<file path="src/rtl/cpu_pkg.sv">
// Shared CPU package: opcode values, fetch/decode FSM state type,
// one-hot control word width and an opcode extraction helper.
package cpu_pkg;

  localparam int unsigned ONEHOT_W = 64;
  localparam int unsigned OP_W     = 6;

  localparam logic [OP_W-1:0] OP_ADD  = 6'd4;
  localparam logic [OP_W-1:0] OP_MOVL = 6'd12;
  localparam logic [OP_W-1:0] OP_MOVS = 6'd13;
  localparam logic [OP_W-1:0] OP_JA   = 6'd14;
  localparam logic [OP_W-1:0] OP_AND  = 6'd25;
  localparam logic [OP_W-1:0] OP_CMP  = 6'd59;
  localparam logic [OP_W-1:0] OP_HALT = 6'd63;

  typedef enum logic [1:0] {
    BOOT = 2'd0,
    RUN  = 2'd1,
    HALT = 2'd2
  } fd_state_t;

  // The opcode always sits in the top six bits of the 16-bit word.
  function automatic logic [OP_W-1:0] op_of16(input logic [15:0] i);
    return i[15 -: OP_W];
  endfunction

endpackage

</file>
<file path="src/rtl/onehot_dec6.sv">
// 6-to-64 one-hot decoder with enable.
// Ports: code (6b), en, onehot (64b, all-zero when en=0).
module onehot_dec6
  import cpu_pkg::*;
(
  input  logic [OP_W-1:0]     code,
  input  logic                en,
  output logic [ONEHOT_W-1:0] onehot
);

  always_comb begin
    onehot = '0;
    if (en) onehot[code] = 1'b1;
  end

endmodule

</file>
<file path="src/rtl/fetch_decode_stage.sv">
// Fetch/decode stage: PC, instruction register, BOOT/RUN/HALT FSM.
// Ports: clk, rst_n, imem_addr/rdata, stall, br_taken/target, instr_q, opcode_onehot, valid_q, pc_plus1, halted.
module fetch_decode_stage
  import cpu_pkg::*;
#(
  parameter int unsigned     PC_W    = 8,
  parameter int unsigned     INSTR_W = 16,
  parameter logic [OP_W-1:0] HALT_OP = OP_HALT
) (
  input  logic                clk,
  input  logic                rst_n,
  output logic [PC_W-1:0]     imem_addr,
  input  logic [INSTR_W-1:0]  imem_rdata,
  input  logic                stall,
  input  logic                br_taken,
  input  logic [PC_W-1:0]     br_target,
  output logic [INSTR_W-1:0]  instr_q,
  output logic [ONEHOT_W-1:0] opcode_onehot,
  output logic                valid_q,
  output logic [PC_W-1:0]     pc_plus1,
  output logic                halted
);

  fd_state_t         state_q;
  logic [PC_W-1:0]   pc_q;
  logic [OP_W-1:0]   opcode;
  logic              halt_hit;

  assign opcode    = instr_q[INSTR_W-1 -: OP_W];
  assign halt_hit  = valid_q && (opcode == HALT_OP);
  assign imem_addr = pc_q;
  assign pc_plus1  = pc_q + PC_W'(1);
  assign halted    = (state_q == HALT);

  // Priority in RUN: halt > branch > stall > advance.
  always_ff @(posedge clk) begin
    if (!rst_n) begin
      state_q <= BOOT;
      pc_q    <= '0;
      instr_q <= '0;
      valid_q <= 1'b0;
    end else begin
      case (state_q)
        BOOT: state_q <= RUN;
        RUN: begin
          if (halt_hit) begin
            state_q <= HALT;
            valid_q <= 1'b0;
          end else if (br_taken) begin
            pc_q    <= br_target;
            instr_q <= '0;
            valid_q <= 1'b0;
          end else if (!stall) begin
            pc_q    <= pc_plus1;
            instr_q <= imem_rdata;
            valid_q <= 1'b1;
          end
        end
        HALT: valid_q <= 1'b0;
        default: begin
          state_q <= BOOT;
          valid_q <= 1'b0;
        end
      endcase
    end
  end

  onehot_dec6 u_dec (
    .code   (opcode),
    .en     (valid_q),
    .onehot (opcode_onehot)
  );

endmodule

</file>
<file path="config.mk">
export PLATFORM = asap7
export DESIGN_NAME = fetch_decode_stage
export DESIGN_NICKNAME = d
export VERILOG_FILES = /design/src/rtl/cpu_pkg.sv /design/src/rtl/onehot_dec6.sv /design/src/rtl/fetch_decode_stage.sv
export SDC_FILE = /design/constraint.sdc
export NUM_CORES = 1
export LEC_CHECK = 0
export BUFFER_PORTS_ARGS = -buffer_cell BUFx2_ASAP7_75t_R
export CAP_MARGIN = 20
export CORE_ASPECT_RATIO = 1.1
export CORE_MARGIN = 1.5
export CORE_UTILIZATION = 30
export CORNER = WC
export DETAILED_ROUTE_END_ITERATION = 7
export GPL_TIMING_DRIVEN = 0
export SLEW_MARGIN = 20
export SYNTH_ARGS = -nofsm -noshare
export SYNTH_HDL_FRONTEND = slang
export SYNTH_SLANG_ARGS = --single-unit
</file>
<file path="constraint.sdc">
# times in ps, capacitances in fF
create_clock -name clk -period 401 [get_ports clk]
set_input_delay 60.15 -clock clk [delete_from_list [all_inputs] [get_ports clk]]
set_output_delay 60.15 -clock clk [all_outputs]
set_load 10 [all_outputs]
</file>
==> results of run 1 <==
==> worst max-delay path, delay by kind of cell, from the launching register on <==
kind,cells,cell delay (ps)
xor+xnor,1,48
buf+inv,1,34
flops,1,109
simple gates,2,147
==> area by class of cell <==
class	count	area (sq um)
sequential	27	7.90
tap	80	2.33
fill	440	38.8
inverter	47	2.42
multi-input combinational	205	24.5
clock buffer	4	0.744
timing repair buffer	208	28.1
buffer	15	1.91
==> placed cells by master, fill, tap and decap left out, types with 4 or more instances in the layout <==
cell type,instances
AND2x2,9
AND2x4,34
AND3x4,11
AND4x1,4
AND4x2,5
AO21x1,23
AO32x1,4
AOI21x1,17
BUFx12f,40
BUFx2,83
BUFx3,18
BUFx6f,80
DFFHQNx1,25
INVx1,39
NOR2x1,19
NOR2x2,8
OA211x2,5
OA21x2,4
OR3x1,29
OR4x1,5
XNOR2x2,4
==> routing by layer <==
layer,vias up,routed length [um],global-route usage
M6,0,0,0
M4,90,110,0.0207
M1,1403,-,-
M2,1949,447,0.156
M5,2,85,0.0297
M7,-,0,0
M3,240,729,0.169
==> flip-flops by register name, summed over array words and instances (netlist names) <==
name       flops
instr_q       16
imem_addr      8
state_q        2
valid_q        1
==> timing repair <==
action,4_1_cts,5_1_grt
hold buffers,0,0
endpoints found under the setup margin,85,97
pin swaps,64,46
gates cloned,2,0
resized for setup,358,79
setup buffers,49,36
==> power breakdown <==
group | leakage, nW | internal (W) | switching, W
Sequential | 72.4 | 0.0000654 | 0.00000211
Clock | 14.9 | 0.0000302 | 0.0000202
Combinational | 1580 | 0.0000279 | 0.0000377
Total | 1670 | 0.000124 | 0.0000600
==> worst paths after layout <==
check | from | to | slack [ps] | cells after the start
min | imem_rdata[5] | instr_q[5]$_SDFFE_PN0P_ | 20 | 4
max | imem_addr[2]$_SDFFE_PN0P_ | pc_plus1[7] | -78 | 4
max reg2reg | instr_q[14]$_SDFFE_PN0P_ | instr_q[7]$_SDFFE_PN0P_ | -35 | 9
min reg2reg | instr_q[0]$_SDFFE_PN0P_ | instr_q[0]$_SDFFE_PN0P_ | 98 | 2
==> kinds of logic (layout without fill, tap and decap cells) <==
| kind of cell | Yosys count | count (layout) | synth area share |
|---|---|---|---|
| and+or+nand+nor | 139 | 139 | 0.388 |
| buffers and inverters | 74 | 274 | 0.136 |
| AOI/OAI and AO/OA | 61 | 61 | 0.209 |
| DFF | 27 | 27 | 0.242 |
| xor gates and xnor gates | 5 | 5 | 0.0246 |
==> through the flow <==
stage	hold slack [ps]	setup TNS, ps	area [sq um]
final	20.3	-4040	68.0
after global routing	18.8	-5015	68.0
after CTS	19.8	-3171	62.2
after detailed placement	98.6	-240	44.4
after global placement	97.6	-165	44.4
after floorplan	85.3	-122	33.0
==> impl_metrics.py, run 1 <==
metrics = {
    "status": {
        "outcome": "finished with violations",
        "violations": "setup timing",
    },
    "cts": {
        "clkSinkCount": 27,
        "cts_made_buffers": 3,
        "cts-htree-levels": 1,
        "cts_root_buf": "BUFx4",
        "path_clk_slew_ps": 47,
        "clk_latency_ps": 80,
        "cts_tree": "built",
        "clock_path_buffers": 2,
    },
    "run": {
        "drv_cap": 0,
    },
    "worst_setup_path": {
        "critPathKind": "register to output port",
        "worstPathCellList": "OR5x1 > OR3x1 > XNOR2x2 > BUFx6f",
        "critPathRequiredTime_ps": 341,
        "cp_max_fo": 6,
        "end_kind": "output port",
        "slowest_delay_ps": 109,
        "arrival_ps": 419,
        "cp_slowest_cell": "DFFHQNx1",
        "start_kind": "register",
    },
    "final_layout": {
        "area_growth_pct": 109,
        "stdcell_count": 586,
        "final_layout_size_suffix_gt1_frac": 0.650,
        "fin_util": 0.637,
        "nets": 535,
        "diodes": 0,
    },
    "drt": {
        "drc": 0,
        "ant_nets": 0,
        "post_drt_via_cell_ratio": 6.29,
        "drtIter0Drc": 79,
        "firstDrtPassIters": 4,
        "wl_um": 1370,
        "vias": 3684,
        "avgRoutedWirePerCell_um": 2.34,
    },
    "timing": {
        "fmax_ghz": 2.09,
        "setup_viol": 96,
        "tightest_slew_ps": 152,
        "post-route-period-util": 1.19,
        "relSlewSlack": 0.526,
        "worst_slack_ps": -78.2,
        "hold_viol": 0,
        "fin_crit_ps": 479,
        "maxSlewViolCount": 0,
        "skew_ps": 5.70,
        "rsz0062_at_grt": "yes",
    },
    "synthesis": {
        "yosysTopAreaCellShare": 0.242,
        "yosysUniqueCellTypes": 32,
        "synth_area_leader_cell": "DFFHQNx1",
        "ys_ff_latch": 27,
        "synth_area_per_cell_sq_um": 0.106,
        "ys_warn_count": 1,
        "synth.area.top_cells": "DFFHQNx1 24%, AND2x2 11%, OR3x1 8.6%, NOR2x1 7.3%, AO21x1 6.2%",
        "netlist_area_sq_um": 32.6,
        "ys.flop_type": "DFFHQNx1",
        "synth_async_sr_flop_share": 0,
        "synth_cells": 306,
        "yosysSeqAreaShare": 0.242,
        "synthTopCellsByCount": "46 x INVx1, 42 x AND2x2, 32 x OR3x1",
        "yosysMostFrequentCell": "INVx1",
        "synth_fp_nets": 334,
    },
    "placement": {
        "dpl.cell_count": 511,
        "gp_congestion": 0.539,
        "dp_slack_ps": -29.3,
        "dp_hpwl_um": 792,
        "io_buffers": 125,
    },
    "die": {
        "die_y_um": 13.9,
        "rows": 40,
        "die_w_um": 12.9,
        "core_area_sq_um": 107,
        "start_util": 0.305,
        "dieArea_sq_um": 180,
        "io_pins": 126,
    },
    "pwr": {
        "peakVddDrop_uv": 1330,
        "power.density_mw_per_mm2": 2720,
        "finalPower_w": 0.000185,
        "p_leak_nw": 1670,
    },
    "global_route": {
        "grt_pass1_wl_um": 1810,
        "track_usage": 0.0776,
        "grt-ovfl-total": 0,
        "grt_pass1_vias": 3390,
        "grt_max_degree": 17,
    },
    "min_path": {
        "worstHoldPathType": "input pin to register",
    },
}
Note: power is estimated with default switching activity, not from simulation.
==> run 2: changes to the inputs <==
==> constraint.sdc (replaced) <==
# times in ps, capacitances in fF
create_clock -name clk -period 401 [get_ports clk]
set_input_delay 40.1 -clock clk [delete_from_list [all_inputs] [get_ports clk]]
set_output_delay 40.1 -clock clk [all_outputs]
set_load 10 [all_outputs]
==> impl_metrics.py, run 2 (synthesis gave the netlist of run 1 again) <==
metrics = {
    "die": {
        "rows": 40,
        "io_pins": 126,
        "die_y_um": 13.9,
        "start_util": 0.305,
        "dieArea_sq_um": 180,
        "core_area_sq_um": 107,
        "die_w_um": 12.9,
    },
    "worst_setup_path": {
        "reg2reg_slack_ps": -27,
        "arrival_ps": 418,
        "end_kind": "output port",
        "r2r_start": "instr_q[14]$_SDFFE_PN0P_",
        "startpoint": "valid_q$_SDFFE_PN0P_",
        "critPathRequiredTime_ps": 361,
        "cp_max_fo": 5,
        "reg2regPathDepth": 9,
        "r2r_end": "imem_addr[5]$_SDFFE_PN0P_",
        "critPathKind": "register to output port",
        "worstSetupEndpoint": "opcode_onehot[4]",
        "start_kind": "register",
    },
    "cts": {
        "path_clk_slew_ps": 46,
        "cts_made_buffers": 3,
        "cts_root_buf": "BUFx4",
        "clock_path_buffers": 2,
        "cts-htree-levels": 1,
        "clk_latency_ps": 81,
        "cts_tree": "built",
        "clkSinkCount": 27,
    },
    "drt": {
        "drc": 0,
        "post_drt_via_cell_ratio": 6.19,
        "ant_nets": 0,
        "firstDrtPassIters": 4,
        "drtIter0Drc": 35,
        "vias": 3609,
        "avgRoutedWirePerCell_um": 2.27,
        "wl_um": 1320,
    },
    "timing": {
        "skew_ps": 4.67,
        "maxSlewViolCount": 0,
        "rsz0062_at_grt": "yes",
        "tightest_slew_ps": 149,
        "relSlewSlack": 0.536,
        "post-route-period-util": 1.14,
        "fin_crit_ps": 458,
        "worst_slack_ps": -57.3,
        "setup_viol": 92,
        "hold_viol": 0,
        "fmax_ghz": 2.18,
    },
    "final_layout": {
        "diodes": 0,
        "final_layout_size_suffix_gt1_frac": 0.638,
        "fin_util": 0.616,
        "nets": 532,
        "stdcell_count": 583,
        "final_cell_mix": "86 x BUFx2, 73 x BUFx6f, 42 x INVx1, 35 x BUFx12f, 30 x AND2x4",
        "area_growth_pct": 102,
        "nFillCells": 463,
        "final_common_cell": "BUFx2",
        "regMostFlops": "instr_q",
        "largest_reg_flops": 16,
    },
    "status": {
        "outcome": "finished with violations",
        "violations": "setup timing",
    },
    "pwr": {
        "power.density_mw_per_mm2": 2790,
        "peakVddDrop_uv": 1530,
        "p_leak_nw": 1560,
    },
    "global_route": {
        "grt_pass1_wl_um": 1790,
        "track_usage": 0.0769,
        "m3_usage": 0.165,
        "grt_max_degree": 17,
        "grtUsagem4": 0.0185,
        "grt-ovfl-total": 0,
        "gr-usage-m2": 0.158,
        "grt_busiest_layer": "M3",
        "grt_pass1_vias": 3351,
    },
    "placement": {
        "dp_hpwl_um": 789,
        "dpl.cell_count": 511,
        "gp_congestion": 0.519,
        "io_buffers": 125,
    },
    "min_path": {
        "worstHoldPathType": "input pin to register",
    },
    "run": {
        "drv_cap": 0,
    },
}
[run 2: cell count changes in the layout (fill, tap and decap cells not counted), sizes merged]
cell	delta
BUF	-3
[run 2: critical path, cell delays in order, from the launching register on]
cell	delay, ps
DFFHQNx1	88
BUFx6f	36
BUFx6f	27
INVx5	13
AND2x4	31
AND3x4	45
AND4x2	55
BUFx6f	36
[run 2: cell type report]
class	count	area, sq um	share of cell area
Timing Repair Buffer	204	26.3	0.400
Multi-Input combinational cell	205	24.1	0.367
Sequential cell	27	7.90	0.120
Tap cell	80	2.33	0.0355
Inverter	47	2.26	0.0344
Buffer	16	2.06	0.0313
Clock buffer	4	0.744	0.0113
[run 2: stage by stage]
stage | cell area, sq um | setup WS [ps] | hold WS (ps) | power (W) | TNS, ps
6_report | 65.7 | -57.3 | 0.878 | 0.000184 | -2976
5_1_grt | 65.7 | -65.2 | 1.42 | 0.000188 | -3892
4_1_cts | 61.5 | -76.1 | 0.290 | 0.000181 | -2049
3_5_place_dp | 44.2 | -18.1 | 94.1 | 0.000121 | -158
3_3_place_gp | 44.2 | -19.0 | 93.2 | 0.000121 | -156
2_1_floorplan | 32.8 | -26.7 | 65.3 | 0.000109 | -82.4
[run 2: worst min path at each step]
stage                     cells after the start                       to     startpoint  slack, ps
final                                         4  instr_q[7]$_SDFFE_PN0P_  imem_rdata[7]        0.9
after global routing                          4  instr_q[3]$_SDFFE_PN0P_  imem_rdata[3]          1
after CTS                                     4  instr_q[7]$_SDFFE_PN0P_  imem_rdata[7]        0.3
after detailed placement                      4  instr_q[8]$_SDFFE_PN0P_  imem_rdata[8]         94
after global placement                        4  instr_q[5]$_SDFFE_PN0P_  imem_rdata[5]         93
after floorplan                               3  instr_q[0]$_SDFFE_PN0P_  imem_rdata[0]         65
[run 2: where the power goes]
| group | switching [W] | internal (W) |
|---|---|---|
| Clock | 0.0000206 | 0.0000302 |
| Combinational | 0.0000371 | 0.0000266 |
| Sequential | 0.00000205 | 0.0000655 |
| Total | 0.0000597 | 0.000122 |
[run 2: repair_timing]
item | 4_1_cts | 5_1_grt
setup buffers | 45 | 30
cloned | 1 | 1
endpoints found under the setup margin | 85 | 96
hold buffers | 2 | 3
pin swaps | 50 | 39
hold endpoints to repair | 2 | 3
gates resized for setup | 347 | 42
[run 2: routing by layer]
metal  wire, um  vias to the layer above
M1            -                     1398
M2          451                     1885
M3          684                      249
M4          101                       77
M5           85                        0
M6            0                        0
M7            0                        -
==> run 3: changes to the inputs <==
CORE_ASPECT_RATIO = unset   (was 1.1)
==> impl_metrics.py, run 3 (synthesis gave the netlist of run 1 again) <==
metrics = {
    "status": {
        "outcome": "finished with violations",
        "violations": "setup timing",
    },
    "timing": {
        "setup_viol": 93,
        "rsz0062_at_grt": "yes",
        "tightest_slew_ps": 141,
        "holdWs_ps": 7.55,
        "hold_viol": 0,
        "post-route-period-util": 1.16,
        "relSlewSlack": 0.559,
        "skew_ps": 8.29,
        "worst_slack_ps": -62.7,
        "fmax_ghz": 2.16,
        "maxSlewViolCount": 0,
        "fin_crit_ps": 464,
    },
    "cts": {
        "cts_made_buffers": 3,
        "clock_path_buffers": 2,
        "cts_root_buf": "BUFx2",
        "path_clk_slew_ps": 71,
        "cts-htree-levels": 1,
        "clkSinkCount": 27,
        "cts_tree": "built",
        "clk_latency_ps": 78,
    },
    "worst_setup_path": {
        "critPathKind": "register to output port",
        "worstPathCellList": "OR5x1 > OR3x1 > XNOR2x2 > BUFx6f",
        "cp_slowest_cell": "DFFHQNx1",
        "reg2reg_slack_ps": -27,
        "critPathRequiredTime_ps": 361,
        "critPathBufInv": 1,
        "slowest_delay_ps": 116,
        "cp_max_fo": 5,
        "start_kind": "register",
        "end_kind": "output port",
        "critPathTopFamily": "simple AND/OR/NAND/NOR gates",
        "arrival_ps": 424,
    },
    "drt": {
        "post_drt_via_cell_ratio": 6.32,
        "firstDrtPassIters": 3,
        "ant_nets": 0,
        "avgRoutedWirePerCell_um": 2.33,
        "wl_um": 1370,
        "vias": 3715,
        "drtIter0Drc": 65,
        "drc": 0,
    },
    "pwr": {
        "p_leak_nw": 1630,
        "peakVddDrop_uv": 1070,
        "power.density_mw_per_mm2": 2380,
    },
    "final_layout": {
        "diodes": 0,
        "area_growth_pct": 106,
        "stdcell_count": 588,
        "nets": 541,
        "final_cell_mix": "100 x BUFx2, 76 x BUFx6f, 40 x INVx1, 39 x BUFx12f, 34 x AND2x4",
        "largest_reg_flops": 16,
        "regMostFlops": "instr_q",
        "final_cell_area_sq_um": 67.1,
        "final_layout_size_suffix_gt1_frac": 0.652,
        "nFillCells": 461,
        "final_common_cell": "BUFx2",
    },
    "die": {
        "start_util": 0.306,
        "core_area_sq_um": 106,
        "rows": 38,
        "dieArea_sq_um": 180,
        "die_w_um": 13.4,
        "io_pins": 126,
        "die_y_um": 13.4,
    },
    "placement": {
        "dp_hpwl_um": 789,
        "gp_congestion": 0.520,
        "io_buffers": 125,
        "dpl_cell_area_sq_um": 44.1,
        "dp_slack_ps": -18.3,
        "dpl.cell_count": 507,
    },
    "global_route": {
        "grt_max_degree": 15,
        "track_usage": 0.0777,
        "grt_pass1_wl_um": 1810,
        "grt_pass1_vias": 3474,
        "grt-ovfl-total": 0,
    },
    "min_path": {
        "worstHoldPathType": "input pin to register",
    },
    "run": {
        "drv_cap": 0,
    },
}
==> run 3: changes by cell type in the layout (fill, tap and decap cells not counted), moves of 2 or more <==
| cell | delta |
|---|---|
| BUFx2 | +14 |
| BUFx4 | -3 |
| INVx3 | +2 |
| AND2x2 | -4 |
| BUFx6f | +3 |
| INVx1 | -2 |
| AND2x4 | +4 |
| BUFx12f | +4 |
| BUFx3 | -8 |
==> run 3: repair_timing <==
action	in CTS	in global routing
setup buffers	43	30
gates resized for setup	356	55
gates cloned	1	0
endpoints found under the setup margin	86	96
hold buffers	15	1
pin swaps	62	27
hold endpoints to repair	15	1
==> run 3: worst paths after layout <==
check             depth (start not counted)                        end                       from
setup reg to reg                          9  imem_addr[7]$_SDFFE_PN0P_   instr_q[13]$_SDFFE_PN0P_
setup / recovery                          4                pc_plus1[7]  imem_addr[3]$_SDFFE_PN0P_
hold / removal                            3       valid_q$_SDFFE_PN0P_                      stall
hold reg to reg                           2    instr_q[6]$_SDFFE_PN0P_    instr_q[6]$_SDFFE_PN0P_
==> run 3: power by group <==
| group | internal (W) | total [W] | switching [W] |
|---|---|---|---|
| Sequential | 0.0000656 | 0.0000679 | 0.00000220 |
| Combinational | 0.0000266 | 0.0000654 | 0.0000372 |
| Clock | 0.00000796 | 0.0000268 | 0.0000188 |
==> run 3: cell type report <==
| class | instances | area, sq um | area share |
|---|---|---|---|
| buffer | 17 | 2.14 | 0.0319 |
| clock buffer | 4 | 0.292 | 0.00434 |
| inverter | 47 | 2.35 | 0.0350 |
| multi-input combinational | 205 | 24.5 | 0.365 |
| sequential | 27 | 7.90 | 0.118 |
| tap | 76 | 2.22 | 0.0330 |
| timing repair buffer | 212 | 27.7 | 0.413 |
==> run 3: metrics by stage <==
step                      TNS (ps)  total power, W   util
after floorplan              -82.4        0.000109      -
after detailed placement      -159        0.000121  0.415
final                        -2764        0.000160  0.631
after CTS                    -2152        0.000158  0.586
after global placement        -161        0.000121  0.415
after global routing         -4027        0.000165  0.631
==> run 3: worst reg2reg max path, stage delays in order, from the launching register on <==
cell,delay (ps)
DFFHQNx1,105
BUFx3,42
OR3x1,46
BUFx6f,33
OR2x6,49
INVx8,16
BUFx6f,24
BUFx12f,23
OA31x2,40
OA21x2,30
==> run 3: routing by layer <==
| metal | vias to the layer above | GRT usage | routed length, um |
|---|---|---|---|
| M1 | 1416 | - | - |
| M2 | 1965 | 0.154 | 450 |
| M3 | 258 | 0.170 | 712 |
| M4 | 76 | 0.0193 | 114 |
| M5 | 0 | 0.0312 | 91 |
| M6 | 0 | 0 | 0 |
| M7 | - | 0 | 0 |
